## config.mk

```make
export PLATFORM = asap7
export DESIGN_NAME = accel_query_initiator
export DESIGN_NICKNAME = d
export VERILOG_FILES = /design/src/rtl/uart_query_pkg.sv /design/src/rtl/query_timer.sv /design/src/rtl/accel_query_initiator.sv
export SDC_FILE = /design/constraint.sdc
export NUM_CORES = 1
export LEC_CHECK = 0
export ABC_AREA = 1
export BUFFER_PORTS_ARGS = -buffer_cell BUFx4_ASAP7_75t_R
export CAP_MARGIN = 20
export CORE_MARGIN = 1
export CORE_UTILIZATION = 35
export CORNER = TC
export DETAILED_ROUTE_END_ITERATION = 8
export GPL_TIMING_DRIVEN = 0
export SLEW_MARGIN = 20
export SYNTH_ARGS = -nofsm -noshare
export SYNTH_HDL_FRONTEND = slang
export SYNTH_SLANG_ARGS = --single-unit
```

## constraint.sdc

```tcl
# times in ps, capacitances in fF
create_clock -name CLK_50 -period 320 [get_ports CLK_50]
set_clock_uncertainty 20 [all_clocks]
set_input_delay 16 -clock CLK_50 [delete_from_list [all_inputs] [get_ports CLK_50]]
set_output_delay 16 -clock CLK_50 [all_outputs]
set_load 1 [all_outputs]
```

## src/rtl/uart_query_pkg.sv

```systemverilog
// Shared protocol constants, axis type and FSM state encoding for the
// accelerometer query initiator.
package uart_query_pkg;

  localparam logic [7:0] CMD_X   = 8'd120;
  localparam logic [7:0] CMD_Y   = 8'd121;
  localparam logic [7:0] CMD_Z   = 8'd122;
  localparam logic [7:0] RSP_HDR = 8'd118;

  typedef logic [1:0] axis_t;

  localparam axis_t AXIS_ILLEGAL = 2'd3;

  typedef enum logic [2:0] {
    ST_IDLE     = 3'd0,
    ST_LAUNCH   = 3'd1,
    ST_WAIT_HDR = 3'd2,
    ST_WAIT_LO  = 3'd3,
    ST_WAIT_HI  = 3'd4,
    ST_RESP     = 3'd5
  } state_t;

  function automatic logic [7:0] axis_to_cmd(input axis_t axis);
    case (axis)
      2'd0:    return CMD_X;
      2'd1:    return CMD_Y;
      default: return CMD_Z;
    endcase
  endfunction

endpackage

```

## src/rtl/query_timer.sv

```systemverilog
// Clearable, enabled, saturating cycle counter; expired stays high once the
// limit is reached until the counter is cleared.
module query_timer #(
  parameter int unsigned LIMIT = 5_000_000
) (
  input  logic clk,
  input  logic rst,
  input  logic clear,
  input  logic enable,
  output logic expired
);

  localparam int unsigned W = (LIMIT < 1) ? 1 : $clog2(LIMIT + 1);
  localparam logic [W-1:0] LIMIT_W = W'(LIMIT);

  logic [W-1:0] count_q, count_d;

  always_comb begin
    count_d = count_q;
    if (clear)
      count_d = '0;
    else if (enable && (count_q != LIMIT_W))
      count_d = count_q + 1'b1;
  end

  always_ff @(posedge clk) begin
    if (rst)
      count_q <= '0;
    else
      count_q <= count_d;
  end

  assign expired = (count_q == LIMIT_W);

endmodule

```

## src/rtl/accel_query_initiator.sv

```systemverilog
// Host-side initiator: sends one axis command byte to the UART transmitter and
// assembles the 3-byte reply into a 16-bit sample, with timeout reporting.
module accel_query_initiator
  import uart_query_pkg::*;
#(
  parameter int unsigned TIMEOUT_CYCLES = 5_000_000
) (
  input  logic        CLK_50,
  input  logic        rst,
  input  logic        req_valid,
  input  logic [1:0]  req_axis,
  output logic        req_ready,
  output logic        TxD_start,
  output logic [7:0]  TxD_data,
  input  logic        TxD_busy,
  input  logic        RxD_data_ready,
  input  logic [7:0]  RxD_data,
  output logic        rsp_valid,
  output logic [1:0]  rsp_axis,
  output logic [15:0] rsp_data,
  output logic        rsp_error,
  output logic        busy
);

  state_t      state_q, state_d;
  axis_t       axis_q, axis_d;
  logic [7:0]  lo_q, lo_d;
  logic [7:0]  tx_data_q, tx_data_d;
  logic        tx_start_q, tx_start_d;
  logic        req_ready_q, req_ready_d;
  logic        busy_q, busy_d;
  logic        rsp_valid_q, rsp_valid_d;
  axis_t       rsp_axis_q, rsp_axis_d;
  logic [15:0] rsp_data_q, rsp_data_d;
  logic        rsp_error_q, rsp_error_d;
  logic        timer_clear, timer_en, expired, timeout;

  query_timer #(
    .LIMIT (TIMEOUT_CYCLES)
  ) u_timer (
    .clk     (CLK_50),
    .rst     (rst),
    .clear   (timer_clear),
    .enable  (timer_en),
    .expired (expired)
  );

  assign timer_en = (state_q != ST_IDLE) && (state_q != ST_RESP);

  // Outputs are registered, so the start pulse and response strobe are
  // decided one cycle ahead from the next state.
  always_comb begin
    state_d     = state_q;
    axis_d      = axis_q;
    lo_d        = lo_q;
    tx_data_d   = tx_data_q;
    tx_start_d  = 1'b0;
    rsp_axis_d  = rsp_axis_q;
    rsp_data_d  = rsp_data_q;
    rsp_error_d = rsp_error_q;
    timer_clear = 1'b0;
    timeout     = 1'b0;

    case (state_q)
      ST_IDLE: begin
        if (req_valid && req_ready_q) begin
          if (req_axis == AXIS_ILLEGAL) begin
            state_d     = ST_RESP;
            rsp_axis_d  = req_axis;
            rsp_data_d  = '0;
            rsp_error_d = 1'b1;
          end else begin
            state_d     = ST_LAUNCH;
            axis_d      = req_axis;
            tx_data_d   = axis_to_cmd(req_axis);
            timer_clear = 1'b1;
            tx_start_d  = !TxD_busy;
          end
        end
      end
      ST_LAUNCH: begin
        if (expired)
          timeout = 1'b1;
        else if (tx_start_q)
          state_d = ST_WAIT_HDR;
        else
          tx_start_d = !TxD_busy;
      end
      ST_WAIT_HDR: begin
        if (RxD_data_ready) begin
          if (RxD_data == RSP_HDR)
            state_d = ST_WAIT_LO;
        end else if (expired) begin
          timeout = 1'b1;
        end
      end
      ST_WAIT_LO: begin
        if (RxD_data_ready) begin
          lo_d    = RxD_data;
          state_d = ST_WAIT_HI;
        end else if (expired) begin
          timeout = 1'b1;
        end
      end
      ST_WAIT_HI: begin
        if (RxD_data_ready) begin
          state_d     = ST_RESP;
          rsp_axis_d  = axis_q;
          rsp_data_d  = {RxD_data, lo_q};
          rsp_error_d = 1'b0;
        end else if (expired) begin
          timeout = 1'b1;
        end
      end
      ST_RESP: state_d = ST_IDLE;
      default: state_d = ST_IDLE;
    endcase

    if (timeout) begin
      state_d     = ST_RESP;
      rsp_axis_d  = axis_q;
      rsp_data_d  = '0;
      rsp_error_d = 1'b1;
    end

    req_ready_d = (state_d == ST_IDLE);
    busy_d      = !req_ready_d;
    rsp_valid_d = (state_d == ST_RESP);
  end

  always_ff @(posedge CLK_50) begin
    if (rst) begin
      state_q     <= ST_IDLE;
      axis_q      <= '0;
      lo_q        <= '0;
      tx_data_q   <= '0;
      tx_start_q  <= 1'b0;
      req_ready_q <= 1'b1;
      busy_q      <= 1'b0;
      rsp_valid_q <= 1'b0;
      rsp_axis_q  <= '0;
      rsp_data_q  <= '0;
      rsp_error_q <= 1'b0;
    end else begin
      state_q     <= state_d;
      axis_q      <= axis_d;
      lo_q        <= lo_d;
      tx_data_q   <= tx_data_d;
      tx_start_q  <= tx_start_d;
      req_ready_q <= req_ready_d;
      busy_q      <= busy_d;
      rsp_valid_q <= rsp_valid_d;
      rsp_axis_q  <= rsp_axis_d;
      rsp_data_q  <= rsp_data_d;
      rsp_error_q <= rsp_error_d;
    end
  end

  assign req_ready = req_ready_q;
  assign busy      = busy_q;
  assign TxD_start = tx_start_q;
  assign TxD_data  = tx_data_q;
  assign rsp_valid = rsp_valid_q;
  assign rsp_axis  = rsp_axis_q;
  assign rsp_data  = rsp_data_q;
  assign rsp_error = rsp_error_q;

endmodule
```

## asap7_excerpts/config.mk

```make
# From asap7/config.mk (excerpt)
# The design's config.mk overrides what is set with ?=.
export DONT_USE_CELLS          = *x1p*_ASAP7* *xp*_ASAP7*
export DONT_USE_CELLS          += SDF* ICG*
export IO_PLACER_H             ?= M4
export IO_PLACER_V             ?= M5
export MIN_ROUTING_LAYER       ?= M2
export MIN_CLK_ROUTING_LAYER   ?= M4
export MAX_ROUTING_LAYER       ?= M7
```

## asap7_excerpts/tech.lef

```lef
# From asap7/lef/asap7_tech_1x_201209.lef (excerpt)
LAYER M1
  TYPE ROUTING ;
  DIRECTION VERTICAL ;
  PITCH 0.036 ;
  WIDTH 0.018 ;
END M1
LAYER M2
  TYPE ROUTING ;
  DIRECTION HORIZONTAL ;
  WIDTH 0.018 ;
  PITCH 0.045 0.036 ;
END M2
LAYER M3
  TYPE ROUTING ;
  DIRECTION VERTICAL ;
  PITCH 0.036 ;
  WIDTH 0.018 ;
END M3
LAYER M4
  TYPE ROUTING ;
  DIRECTION HORIZONTAL ;
  PITCH 0.048 ;
  WIDTH 0.024 ;
END M4
LAYER M5
  TYPE ROUTING ;
  DIRECTION VERTICAL ;
  PITCH 0.048 ;
  WIDTH 0.024 ;
END M5
LAYER M6
  TYPE ROUTING ;
  DIRECTION HORIZONTAL ;
  PITCH 0.064 ;
  WIDTH 0.032 ;
END M6
LAYER M7
  TYPE ROUTING ;
  DIRECTION VERTICAL ;
  PITCH 0.064 ;
  WIDTH 0.032 ;
  TYPE ROUTING ;
  DIRECTION VERTICAL ;
END M7
# From asap7/lef/asap7sc7p5t_28_R_1x_220121a.lef (excerpt)
SITE asap7sc7p5t
  CLASS CORE ;
  SIZE 0.054 BY 0.270 ;
END asap7sc7p5t
```

## asap7_excerpts/setRC.tcl

```tcl
# From asap7/setRC.tcl (excerpt)
# Resistance in kohm and capacitance in fF, per um of wire. Final timing uses extracted values instead.
set_layer_rc -layer M2 -resistance 4.62311E-02 -capacitance 1.84542E-01
set_layer_rc -layer M3 -resistance 3.63251E-02 -capacitance 1.53955E-01
set_layer_rc -layer M4 -resistance 2.03083E-02 -capacitance 1.89434E-01
set_layer_rc -layer M5 -resistance 1.93005E-02 -capacitance 1.71593E-01
set_layer_rc -layer M6 -resistance 1.18619E-02 -capacitance 1.76146E-01
set_layer_rc -layer M7 -resistance 1.25311E-02 -capacitance 1.47030E-01
set_wire_rc -signal -resistance 3.23151E-02 -capacitance 1.73323E-01
set_wire_rc -clock -resistance 5.13971E-02 -capacitance 1.44549E-01
```

## asap7_excerpts/cells.lib

```liberty
/* Parts of the Liberty data used for synthesis and timing (excerpt, values as in the source). It
   holds, for a selection of cell families, the type with the most total area after synthesis. Some
   cells of the worst setup path after synthesis are included. Delay tables are given for some arcs
   of that path, cut to the rows and columns near its slews and loads. The other tables are samples,
   cut to their first index points. All files have the units and conditions of the first. Other
   cells, attributes and tables are omitted. */
/* asap7/lib/NLDM/asap7sc7p5t_AO_RVT_TT_nldm_211120.lib.gz */
library (asap7sc7p5t_AO_RVT_TT_nldm_211120) {
  delay_model : table_lookup;
  capacitive_load_unit (1,ff);
  leakage_power_unit : "1pW";
  time_unit : "1ps";
  voltage_unit : "1V";
  nom_temperature : 25;
  nom_voltage : 0.7;
  operating_conditions (PVT_0P7V_25C) {
    process : 1;
    temperature : 25;
    voltage : 0.7;
  }
  cell (AO21x1_ASAP7_75t_R) {
    area : 0.08748;
    leakage_power () {
      value : 121.333;
    }
    pin (Y) {
      direction : output;
      function : "(A1 * A2) + (B)";
    }
    pin (A1) {
      direction : input;
      capacitance : 0.556025;
    }
    pin (A2) {
      direction : input;
      capacitance : 0.57002;
    }
    pin (B) {
      direction : input;
      capacitance : 0.570737;
    }
  }
}
/* asap7/lib/NLDM/asap7sc7p5t_INVBUF_RVT_TT_nldm_220122.lib.gz */
library (asap7sc7p5t_INVBUF_RVT_TT_nldm_211120) {
  lu_table_template (delay_template_7x7_x1) {
    variable_1 : input_net_transition;
    variable_2 : total_output_net_capacitance;
  }
  cell (INVx3_ASAP7_75t_R) {
    area : 0.0729;
    pin (Y) {
      direction : output;
      function : "!A";
      timing () {
        related_pin : "A";
        timing_sense : negative_unate;
        timing_type : combinational;
        cell_fall (delay_template_7x7_x1) {
          index_1 ("40, 80");
          index_2 ("2.88, 5.76, 11.52");
          values ( \
            "14.5221, 19.9901, 28.1584", \
            "19.1248, 26.7309, 38.0251" \
          );
        }
      }
    }
    pin (A) {
      direction : input;
      capacitance : 1.76686;
    }
  }
}
/* asap7/lib/NLDM/asap7sc7p5t_OA_RVT_TT_nldm_211120.lib.gz */
library (asap7sc7p5t_OA_RVT_TT_nldm_211120) {
  lu_table_template (delay_template_7x7_x1) {
    variable_1 : input_net_transition;
    variable_2 : total_output_net_capacitance;
  }
  cell (OA21x2_ASAP7_75t_R) {
    area : 0.10206;
    pin (Y) {
      direction : output;
      function : "(A1 * B) + (A2 * B)";
      timing () {
        related_pin : "A1";
        timing_sense : positive_unate;
        timing_type : combinational;
        cell_fall (delay_template_7x7_x1) {
          index_1 ("5, 10, 20");
          index_2 ("1.44, 2.88");
          values ( \
            "23.8591, 27.3456", \
            "25.1168, 28.5936", \
            "27.6404, 31.1131" \
          );
        }
      }
    }
    pin (A1) {
      direction : input;
      capacitance : 0.554684;
    }
    pin (A2) {
      direction : input;
      capacitance : 0.584891;
    }
    pin (B) {
      direction : input;
      capacitance : 0.572654;
    }
  }
}
/* asap7/lib/NLDM/asap7sc7p5t_SEQ_RVT_TT_nldm_220123.lib */
library (asap7sc7p5t_SEQ_RVT_TT_nldm_220123) {
  lu_table_template (delay_template_7x7) {
    variable_1 : input_net_transition;
    variable_2 : total_output_net_capacitance;
  }
  power_lut_template (passive_power_template_7x1) {
    variable_1 : input_transition_time;
  }
  cell (DFFHQNx1_ASAP7_75t_R) {
    area : 0.2916;
    leakage_power () {
      value : 229.737;
    }
    pin (QN) {
      direction : output;
      function : "IQN";
      timing () {
        related_pin : "CLK";
        timing_sense : non_unate;
        timing_type : rising_edge;
        cell_rise (delay_template_7x7) {
          index_1 ("5, 10");
          index_2 ("2.88, 5.76");
          values ( \
            "59.6949, 73.0025", \
            "61.4278, 74.7336" \
          );
        }
      }
    }
    pin (CLK) {
      direction : input;
      capacitance : 0.474736;
      internal_power () {
        when : "(!D * !QN)";
        fall_power (passive_power_template_7x1) {
          index_1 ("5, 10");
          values ( \
            "0.573837, 0.570405" \
          );
        }
      }
    }
    pin (D) {
      direction : input;
      capacitance : 0.558822;
    }
    ff (IQN,IQNN) {
      clocked_on : "CLK";
      next_state : "!D";
    }
  }
}
/* asap7/lib/NLDM/asap7sc7p5t_SIMPLE_RVT_TT_nldm_211120.lib.gz */
library (asap7sc7p5t_SIMPLE_RVT_TT_nldm_211120) {
  lu_table_template (delay_template_7x7_x1) {
    variable_1 : input_net_transition;
    variable_2 : total_output_net_capacitance;
  }
  power_lut_template (power_template_7x7_x1) {
    variable_1 : input_transition_time;
    variable_2 : total_output_net_capacitance;
  }
  cell (AND2x4_ASAP7_75t_R) {
    area : 0.1458;
    pin (Y) {
      direction : output;
      function : "(A * B)";
      timing () {
        related_pin : "B";
        timing_sense : positive_unate;
        timing_type : combinational;
        cell_rise (delay_template_7x7_x1) {
          index_1 ("5, 10, 20, 40");
          index_2 ("2.88, 5.76");
          values ( \
            "18.6756, 22.2682", \
            "20.1789, 23.7591", \
            "23.3771, 26.9482", \
            "28.2726, 31.9331" \
          );
        }
      }
    }
    pin (A) {
      direction : input;
      capacitance : 1.02282;
    }
    pin (B) {
      direction : input;
      capacitance : 0.986417;
    }
  }
  cell (NAND2x1_ASAP7_75t_R) {
    area : 0.08748;
    leakage_power () {
      value : 91.2355;
    }
    pin (Y) {
      direction : output;
      function : "(!A) + (!B)";
      internal_power () {
        related_pin : "B";
        rise_power (power_template_7x7_x1) {
          index_1 ("5, 10");
          index_2 ("0.72, 1.44, 2.88");
          values ( \
            "0.193895, 0.201608, 0.207855", \
            "0.186267, 0.19231, 0.1993" \
          );
        }
      }
    }
    pin (A) {
      direction : input;
      capacitance : 0.990183;
    }
    pin (B) {
      direction : input;
      capacitance : 0.990331;
    }
  }
  cell (NAND2x2_ASAP7_75t_R) {
    area : 0.1458;
    pin (Y) {
      direction : output;
      function : "(!A) + (!B)";
      timing () {
        related_pin : "B";
        timing_sense : negative_unate;
        timing_type : combinational;
        cell_fall (delay_template_7x7_x1) {
          index_1 ("5, 10, 20, 40");
          index_2 ("1.44, 2.88, 5.76");
          values ( \
            "6.6907, 8.81824, 12.998", \
            "8.28015, 10.4692, 14.6821", \
            "10.3667, 13.2746, 17.8812", \
            "13.0418, 17.0663, 23.338" \
          );
        }
      }
    }
    pin (A) {
      direction : input;
      capacitance : 1.92205;
    }
    pin (B) {
      direction : input;
      capacitance : 2.03952;
    }
  }
  cell (NOR2x1_ASAP7_75t_R) {
    area : 0.08748;
    leakage_power () {
      value : 82.0628;
    }
    pin (Y) {
      direction : output;
      function : "(!A * !B)";
      timing () {
        related_pin : "B";
        timing_sense : negative_unate;
        timing_type : combinational;
        cell_fall (delay_template_7x7_x1) {
          index_1 ("10, 20, 40");
          index_2 ("0.72, 1.44, 2.88");
          values ( \
            "9.06089, 11.5417, 16.4448", \
            "11.6821, 14.8341, 19.867", \
            "15.2783, 19.5744, 26.2043" \
          );
        }
      }
    }
    pin (A) {
      direction : input;
      capacitance : 1.00136;
    }
    pin (B) {
      direction : input;
      capacitance : 1.01718;
    }
  }
}
```

# After elaboration in Yosys (flattened, before gate mapping)
# Cells that the tools add are included.
# W data, S select, Z words.
dict set report word_totals {
  ff_bits 67
  inputBits 15
  out_inout_bits 31
  word_cells 85
}
dict set report op_classes {
  add_sub_neg 1
  eq_ne 17
  n_mux 36
  bitwise_logic 1
  n_reduce_logical 18
}
# cell count
set ops {}
lappend ops {{$mux W16} 3}
lappend ops {{$pmux W16 S2} 1}
lappend ops {{$mux W3} 9}
lappend ops {{$add A23 B1 Y23 const B} 1}
lappend ops {{$eq A23 B23 Y1 const B} 1}
lappend ops {{$ne A23 B23 Y1 const B} 1}
lappend ops {{$pmux W3 S5} 1}
lappend ops {{$mux W1} 13}
lappend ops {{$ne A3 B3 Y1 const B} 4}
lappend ops {{$eq A8 B7 Y1 const B} 1}
lappend ops {{$mux W2} 4}
lappend ops {{$pmux W2 S2} 2}
lappend ops {{$reduce_and A4 Y1} 2}
lappend ops {{$eq A3 B2 Y1 const B} 2}
lappend ops {{$eq A3 B3 Y1 const B} 2}
lappend ops {{$logic_not A3 Y1} 2}
lappend ops {{$ne A2 B2 Y1 const B} 3}
lappend ops {{$pmux W1 S2} 3}
lappend ops {{$reduce_bool A3 Y1} 2}
lappend ops {{$reduce_or A2 Y1} 2}
lappend ops {{$eq A3 B1 Y1 const B} 1}
lappend ops {{$logic_and A1 B1 Y1} 3}
lappend ops {{$reduce_and A3 Y1} 1}
lappend ops {{$reduce_or A3 Y1} 1}
lappend ops {{other kinds (7)} 8}

# Longest topological paths before layout
dict set report logic_depth {
  depth_word 7
  depth_mapped 11
}

# Hierarchy
# Synthesis repeated with hierarchy kept, for this count alone.
dict set report hier_totals {
  cells_unflattened 469
  area_unflattened_um2 56.454
}
# mod instances cells_per_inst area_per_inst_um2 seq_area_each_um2
set by_module_without_submodules {}
lappend by_module_without_submodules {accel_query_initiator 1 236 29.699 11.081}
lappend by_module_without_submodules {query_timer 1 233 26.754 6.707}

# Least setup slack after synthesis
# No wires, ideal clock.
dict set report synth_path {
  path_type {register to register}
  from {reg u_timer.count_q[14]}
  to {reg u_timer.count_q[20]}
  arrival_ps 262.8
  slack_ps 17.8
  stages_incl_launch_ff 12
  path_buffers 1
  path_cell_list {DFFHQNx1 -> INVx3 -> NAND2x1 -> NOR2x1 -> NAND2x1 -> NOR2x1 -> AOI21x1 -> BUFx6f -> AND2x4 -> NAND2x2 -> OA21x2 -> NOR2x2}
}
dict set report synth_between {
  elab_chain_cells 2
  word_cells_on_any_way 3
}
# item line
set synth_rtl {}
lappend synth_rtl {{from (decl)} query_timer.sv:16} ;# logic [W-1:0] count_q, count_d;
lappend synth_rtl {{from (signal assigned)} query_timer.sv:30} ;# count_q <= count_d;
lappend synth_rtl {{branches (longest 2 deep; another with $add A23 B1 Y23)} n/a}
# Parallel ways; which one is timed is not known.
# A chain may end at the register's enable or synchronous reset.

# Worst setup path after layout
dict set report layout_path {
  from {reg state_q[1]}
  to {reg u_timer.count_q[21]}
}
dict set report layout_between {
  elab_chain_cells 3
  word_cells_on_any_way 7
}
# item line
set layout_rtl {}
lappend layout_rtl {{from (decl)} accel_query_initiator.sv:25} ;# state_t state_q, state_d;
lappend layout_rtl {{from (signal assigned)} accel_query_initiator.sv:145} ;# state_q <= state_d;
lappend layout_rtl {{$logic_not A3 Y1 (tied with other cells)} accel_query_initiator.sv:64} ;# case (state_q)
lappend layout_rtl {{$mux W1 or $logic_and A1 B1 Y1 (tied branches)} {accel_query_initiator.sv:64, accel_query_initiator.sv:48}}
lappend layout_rtl {{$reduce_or A2 Y1 (no source line) or $logic_and A1 B1 Y1 (tied branches)} n/a}
# Several ways; a longest one is shown, not always the timed one.

# The excerpt's cells in the synthesized netlist
# lib_cell count area_um2
set synth_cell_usage {}
lappend synth_cell_usage {DFFHQNx1 61 17.788}
lappend synth_cell_usage {NAND2x1 60 5.249}
lappend synth_cell_usage {NOR2x1 42 3.674}
lappend synth_cell_usage {AO21x1 36 3.149}
lappend synth_cell_usage {OA21x2 10 1.021}
lappend synth_cell_usage {NAND2x2 3 0.437}
lappend synth_cell_usage {INVx3 3 0.219}
lappend synth_cell_usage {AND2x4 1 0.146}
lappend synth_cell_usage {{types not in the excerpt (25)} 228 20.427}
lappend synth_cell_usage {{all cells} 444 52.109}

# Slew, load and delay along the worst setup path after synthesis
# No wires, ideal clock.
dict set report synth_launch {
  path_type {register to register}
  launch_clock_arrival_ps 0.0
}
# lib_cell pins edge_in_out input_transition_ps output_load_fF cell_delay_ps t_out_ps
set synth_arcs {}
lappend synth_arcs {DFFHQNx1 {CLK to QN} {rise to rise} 0.0 4.58 65.8 65.8}
lappend synth_arcs {INVx3 {A to Y} {rise to fall} 51.1 4.02 18.2 84.0}
lappend synth_arcs {NAND2x1 {B to Y} {fall to rise} 20.3 1.02 14.8 98.9}
lappend synth_arcs {NOR2x1 {B to Y} {rise to fall} 23.8 0.99 13.6 112.5}
lappend synth_arcs {NAND2x1 {B to Y} {fall to rise} 15.3 0.96 12.9 125.4}
lappend synth_arcs {NOR2x1 {A to Y} {rise to fall} 15.7 1.55 15.3 140.7}
lappend synth_arcs {AOI21x1 {A2 to Y} {fall to rise} 17.2 2.98 22.5 163.2}
lappend synth_arcs {BUFx6f {A to Y} {rise to rise} 33.2 7.87 27.0 190.2}
lappend synth_arcs {AND2x4 {B to Y} {rise to rise} 16.4 3.77 23.3 213.6}
lappend synth_arcs {NAND2x2 {B to Y} {rise to fall} 13.9 3.16 12.0 225.6}
lappend synth_arcs {OA21x2 {A1 to Y} {fall to fall} 17.3 2.04 28.4 254.0}
lappend synth_arcs {NOR2x2 {B to Y} {fall to rise} 13.4 0.56 8.8 262.8}
dict set report synth_path_end {
  arrival_ps 262.8
  t_required_ps 280.6
  slack_ps 17.8
}

==> impl_metrics.yaml <==
run_status:
  status: "finished clean"
cells_and_area:
  instances_no_fill: 631
  regArea_um2: 17.8
  n_antenna_cell: 0
  area_delta_synth_final_pct: 23.5
  final_core_util_pct: 44.6
  fill_cells: 738
  drive_gt1_share_pct: 34.6
  final_net_count: 553
  multi_input_comb_area_um2: 28.8
drt:
  vias: 3668
  vias_per_cell: 5.81
  m4WireLength_um: 61
  drtIter0Drc: 42
  ant_nets: 0
  first_pass_iters: 3
  m2Wirelength_um: 400
  wl_per_cell_um: 1.55
  dr_wl_m3_um: 484
  routed_wl_um: 975
  drc: 0
logic_synthesis:
  synth.ff_latch_count: 61
  syn_area_um2: 52.1
  postSynthAreaPerCell_um2: 0.117
  synth_top_area_cell: "DFFHQNx1"
  synth_warnings: 1
  synth_top_cell_area_share_pct: 34.1
  async_reset_ff_share_pct: 0
  synth-main-ff-cell: "DFFHQNx1"
  synth_cell_type_count: 33
  synth.yosys.seq_area_share_pct: 34.1
  ys_top_cells_by_area: "DFFHQNx1 34%, NAND2x1 10%, NOR2x1 7.1%, AO21x1 6.0%, INVx1 5.5%"
  synth.most_common_cell: "INVx1"
  synth_cells: 444
  synth_commonest_cells: "65 x INVx1, 61 x DFFHQNx1, 60 x NAND2x1"
sta:
  hold_viol_final: 0
  whs_ps: 6.68
  postLayoutSetupSlackWorst_ps: 5.01
  min_period_over_period_pct: 98.4
  fmax_ghz: 3.17
  finalCriticalPeriod_ps: 315
  rsz0062_at_grt: "true"
  slew_headroom_pct: 77.4
  finalMaxSlewViolations: 0
  setup_violations: 0
  finalSetupTns_ps: 0
  tightestPinTransition_ps: 72.3
placed_design:
  place.gp.congestion: 0.526
  dp_hpwl_um: 740
  dp_slack_ps: -7.67
  place_inst: 575
  io_buffers: 42
floorplanning:
  initial_core_util_pct: 36.1
  dieArea_um2: 202
  rows: 44
  core-area_um2: 144
  die_w_um: 14.2
  die_y_um: 14.2
  io-pin-count: 46
clock_tree:
  cts_tree: "built"
  clk_path_buf_depth: 2
  cts_made_buffers: 9
  clock_latency_ps: 63
  clkSinkCount: 61
  clk_pin_slew_ps: 21
  cts_root_buffer: "BUFx4"
  h-tree-depth: 3
worst_setup_path:
  crit_path_end: "u_timer.count_q[21]$_SDFFE_PP0P_"
  critPathKind: "reg2reg"
  arrival_ps: 345
  cp.required_ps: 350
  reg2reg_setup_slack_ps: 5
  critPathLaunchType: "register"
  cp-startpoint: "state_q[1]$_SDFF_PP0_"
  r2r_start: "state_q[1]$_SDFF_PP0_"
  timing.rr.end: "u_timer.count_q[21]$_SDFFE_PP0P_"
  cp_max_fo: 6
  reg2reg_depth: 9
  endpoint_kind: "register"
global_routing:
  gr-usage-m4_pct: 2.19
  grt_first_pass_wirelength_um: 1610
  first_global_vias: 3605
  use_m2_pct: 13.5
  grt_max_degree: 11
  gr-total-overflow: 0
  busiest_layer: "M2"
  grt_usage_pct: 6.33
  m3_usage_pct: 12.9
power_and_ir_drop:
  swShare_pct: 28.0
  clockPowerShare_pct: 32.2
  p_int_mw: 0.457
  p_leak_nw: 61.2
  comb_power_share_pct: 27.0
  p_seq_share_pct: 40.8
  vdd_drop_max_mv: 2.38
  p_sw_mw: 0.178
  p_per_area_nw_per_um2: 9860
hold_path:
  hold_path_depth: 4
  hp-start: "RxD_data[2]"
  hold_path_class: "in2reg"
flow_run:
  drv_cap: 0
[through the flow]
step / instance area [um2] / power [mW]
floorplan: 52.2 / 0.382
global placement: 59.0 / 0.422
detailed placement: 59.0 / 0.423
CTS: 63.4 / 0.628
global route: 64.4 / 0.655
finish: 64.4 / 0.634
[layer usage]
layer | vias to the layer above | part of all wire [%]
M6 | 0 | 0
M1 | 1592 | -
M2 | 1909 | 41
M3 | 132 | 50
M4 | 35 | 6.3
M5 | 0 | 2.9
M7 | - | 0
[worst max-delay path, stage by stage (launching register included)]
cell	delay (ps)
DFFHQNx2	81
NAND3x2	33
INVx3	11
AO21x1	25
AOI21x1	25
BUFx6f	27
AND2x4	23
NAND2x2	14
OA21x2	30
NOR2x2	9
[area by class of cell]
type                       count  share of cell area (%)
clock inverter                 1                   0.113
tie                            2                   0.136
clock buffer                  15                    3.15
buffer                        23                    3.26
multi-input combinational    283                    44.7
timing repair buffer          82                    11.5
inverter                      76                    5.48
tap                           88                    3.99
sequential                    61                    27.7
[logic make-up after synthesis]
| group | count (synthesis) | synth area share, % |
|---|---|---|
| DFF | 61 | 34.1 |
| other | 1 | 0.0839 |
| xor gates and xnor gates | 2 | 0.616 |
| and+or+nand+nor | 196 | 37.7 |
| buffers and inverters | 99 | 10.7 |
| AOI/OAI and AO/OA | 85 | 16.7 |
[power by group through the flow]
stage / registers [mW] / logic (mW) / clock network (mW)
6_report: 0.259 / 0.172 / 0.204
5_1_grt: 0.259 / 0.180 / 0.215
4_1_cts: 0.258 / 0.162 / 0.207
3_5_place_dp: 0.268 / 0.155 / 0
3_3_place_gp: 0.268 / 0.155 / 0
2_1_floorplan: 0.267 / 0.115 / 0
[layout by cell type (no fill, tap or decap), types with 2 or more instances in the layout]
cell type / n
INVx1: 65
DFFHQNx1: 60
NAND2x1: 58
BUFx4: 51
BUFx2: 42
NOR2x1: 42
AO21x1: 36
AND3x1: 27
AND2x2: 17
BUFx3: 17
AOI21x1: 16
OAI21x1: 13
NOR3x1: 10
OA21x2: 10
OA211x2: 9
INVx2: 8
OR3x1: 8
NAND3x1: 7
OR4x1: 7
NAND2x2: 5
BUFx4f: 4
NOR2x2: 4
INVx3: 4
AND4x1: 4
BUFx6f: 3
AND3x2: 2
XOR2x2: 2
TIELOx1: 2
BUFx10: 2
[state kept, by name, indices dropped and copies added, names as in the netlist]
signal / flops
TxD_data: 3
TxD_start: 1
axis_q: 1
busy: 1
lo_q: 8
req_ready: 1
rsp_axis: 2
rsp_data: 16
rsp_error: 1
rsp_valid: 1
state_q: 3
u_timer.count_q: 23
[timing repair]
action / 4_1_cts / 5_1_grt
hold endpoints to repair: 31 / 0
pin swaps: 1 / 1
setup buffers: 3 / 9
setup endpoints to repair: 3 / 15
hold buffers: 28 / 0
resized for setup: 1 / 3
[worst min-delay path by stage]
stage	end	slack, ps
finish	lo_q[2]$_SDFFE_PP0P_	7
global route	lo_q[1]$_SDFFE_PP0P_	4
CTS	rsp_data[9]$_SDFFE_PP0P_	5
detailed placement	busy$_SDFF_PP0_	25
global placement	busy$_SDFF_PP0_	25
floorplan	TxD_start$_SDFF_PP0_	4
Note: power is estimated with default switching activity, not from simulation.
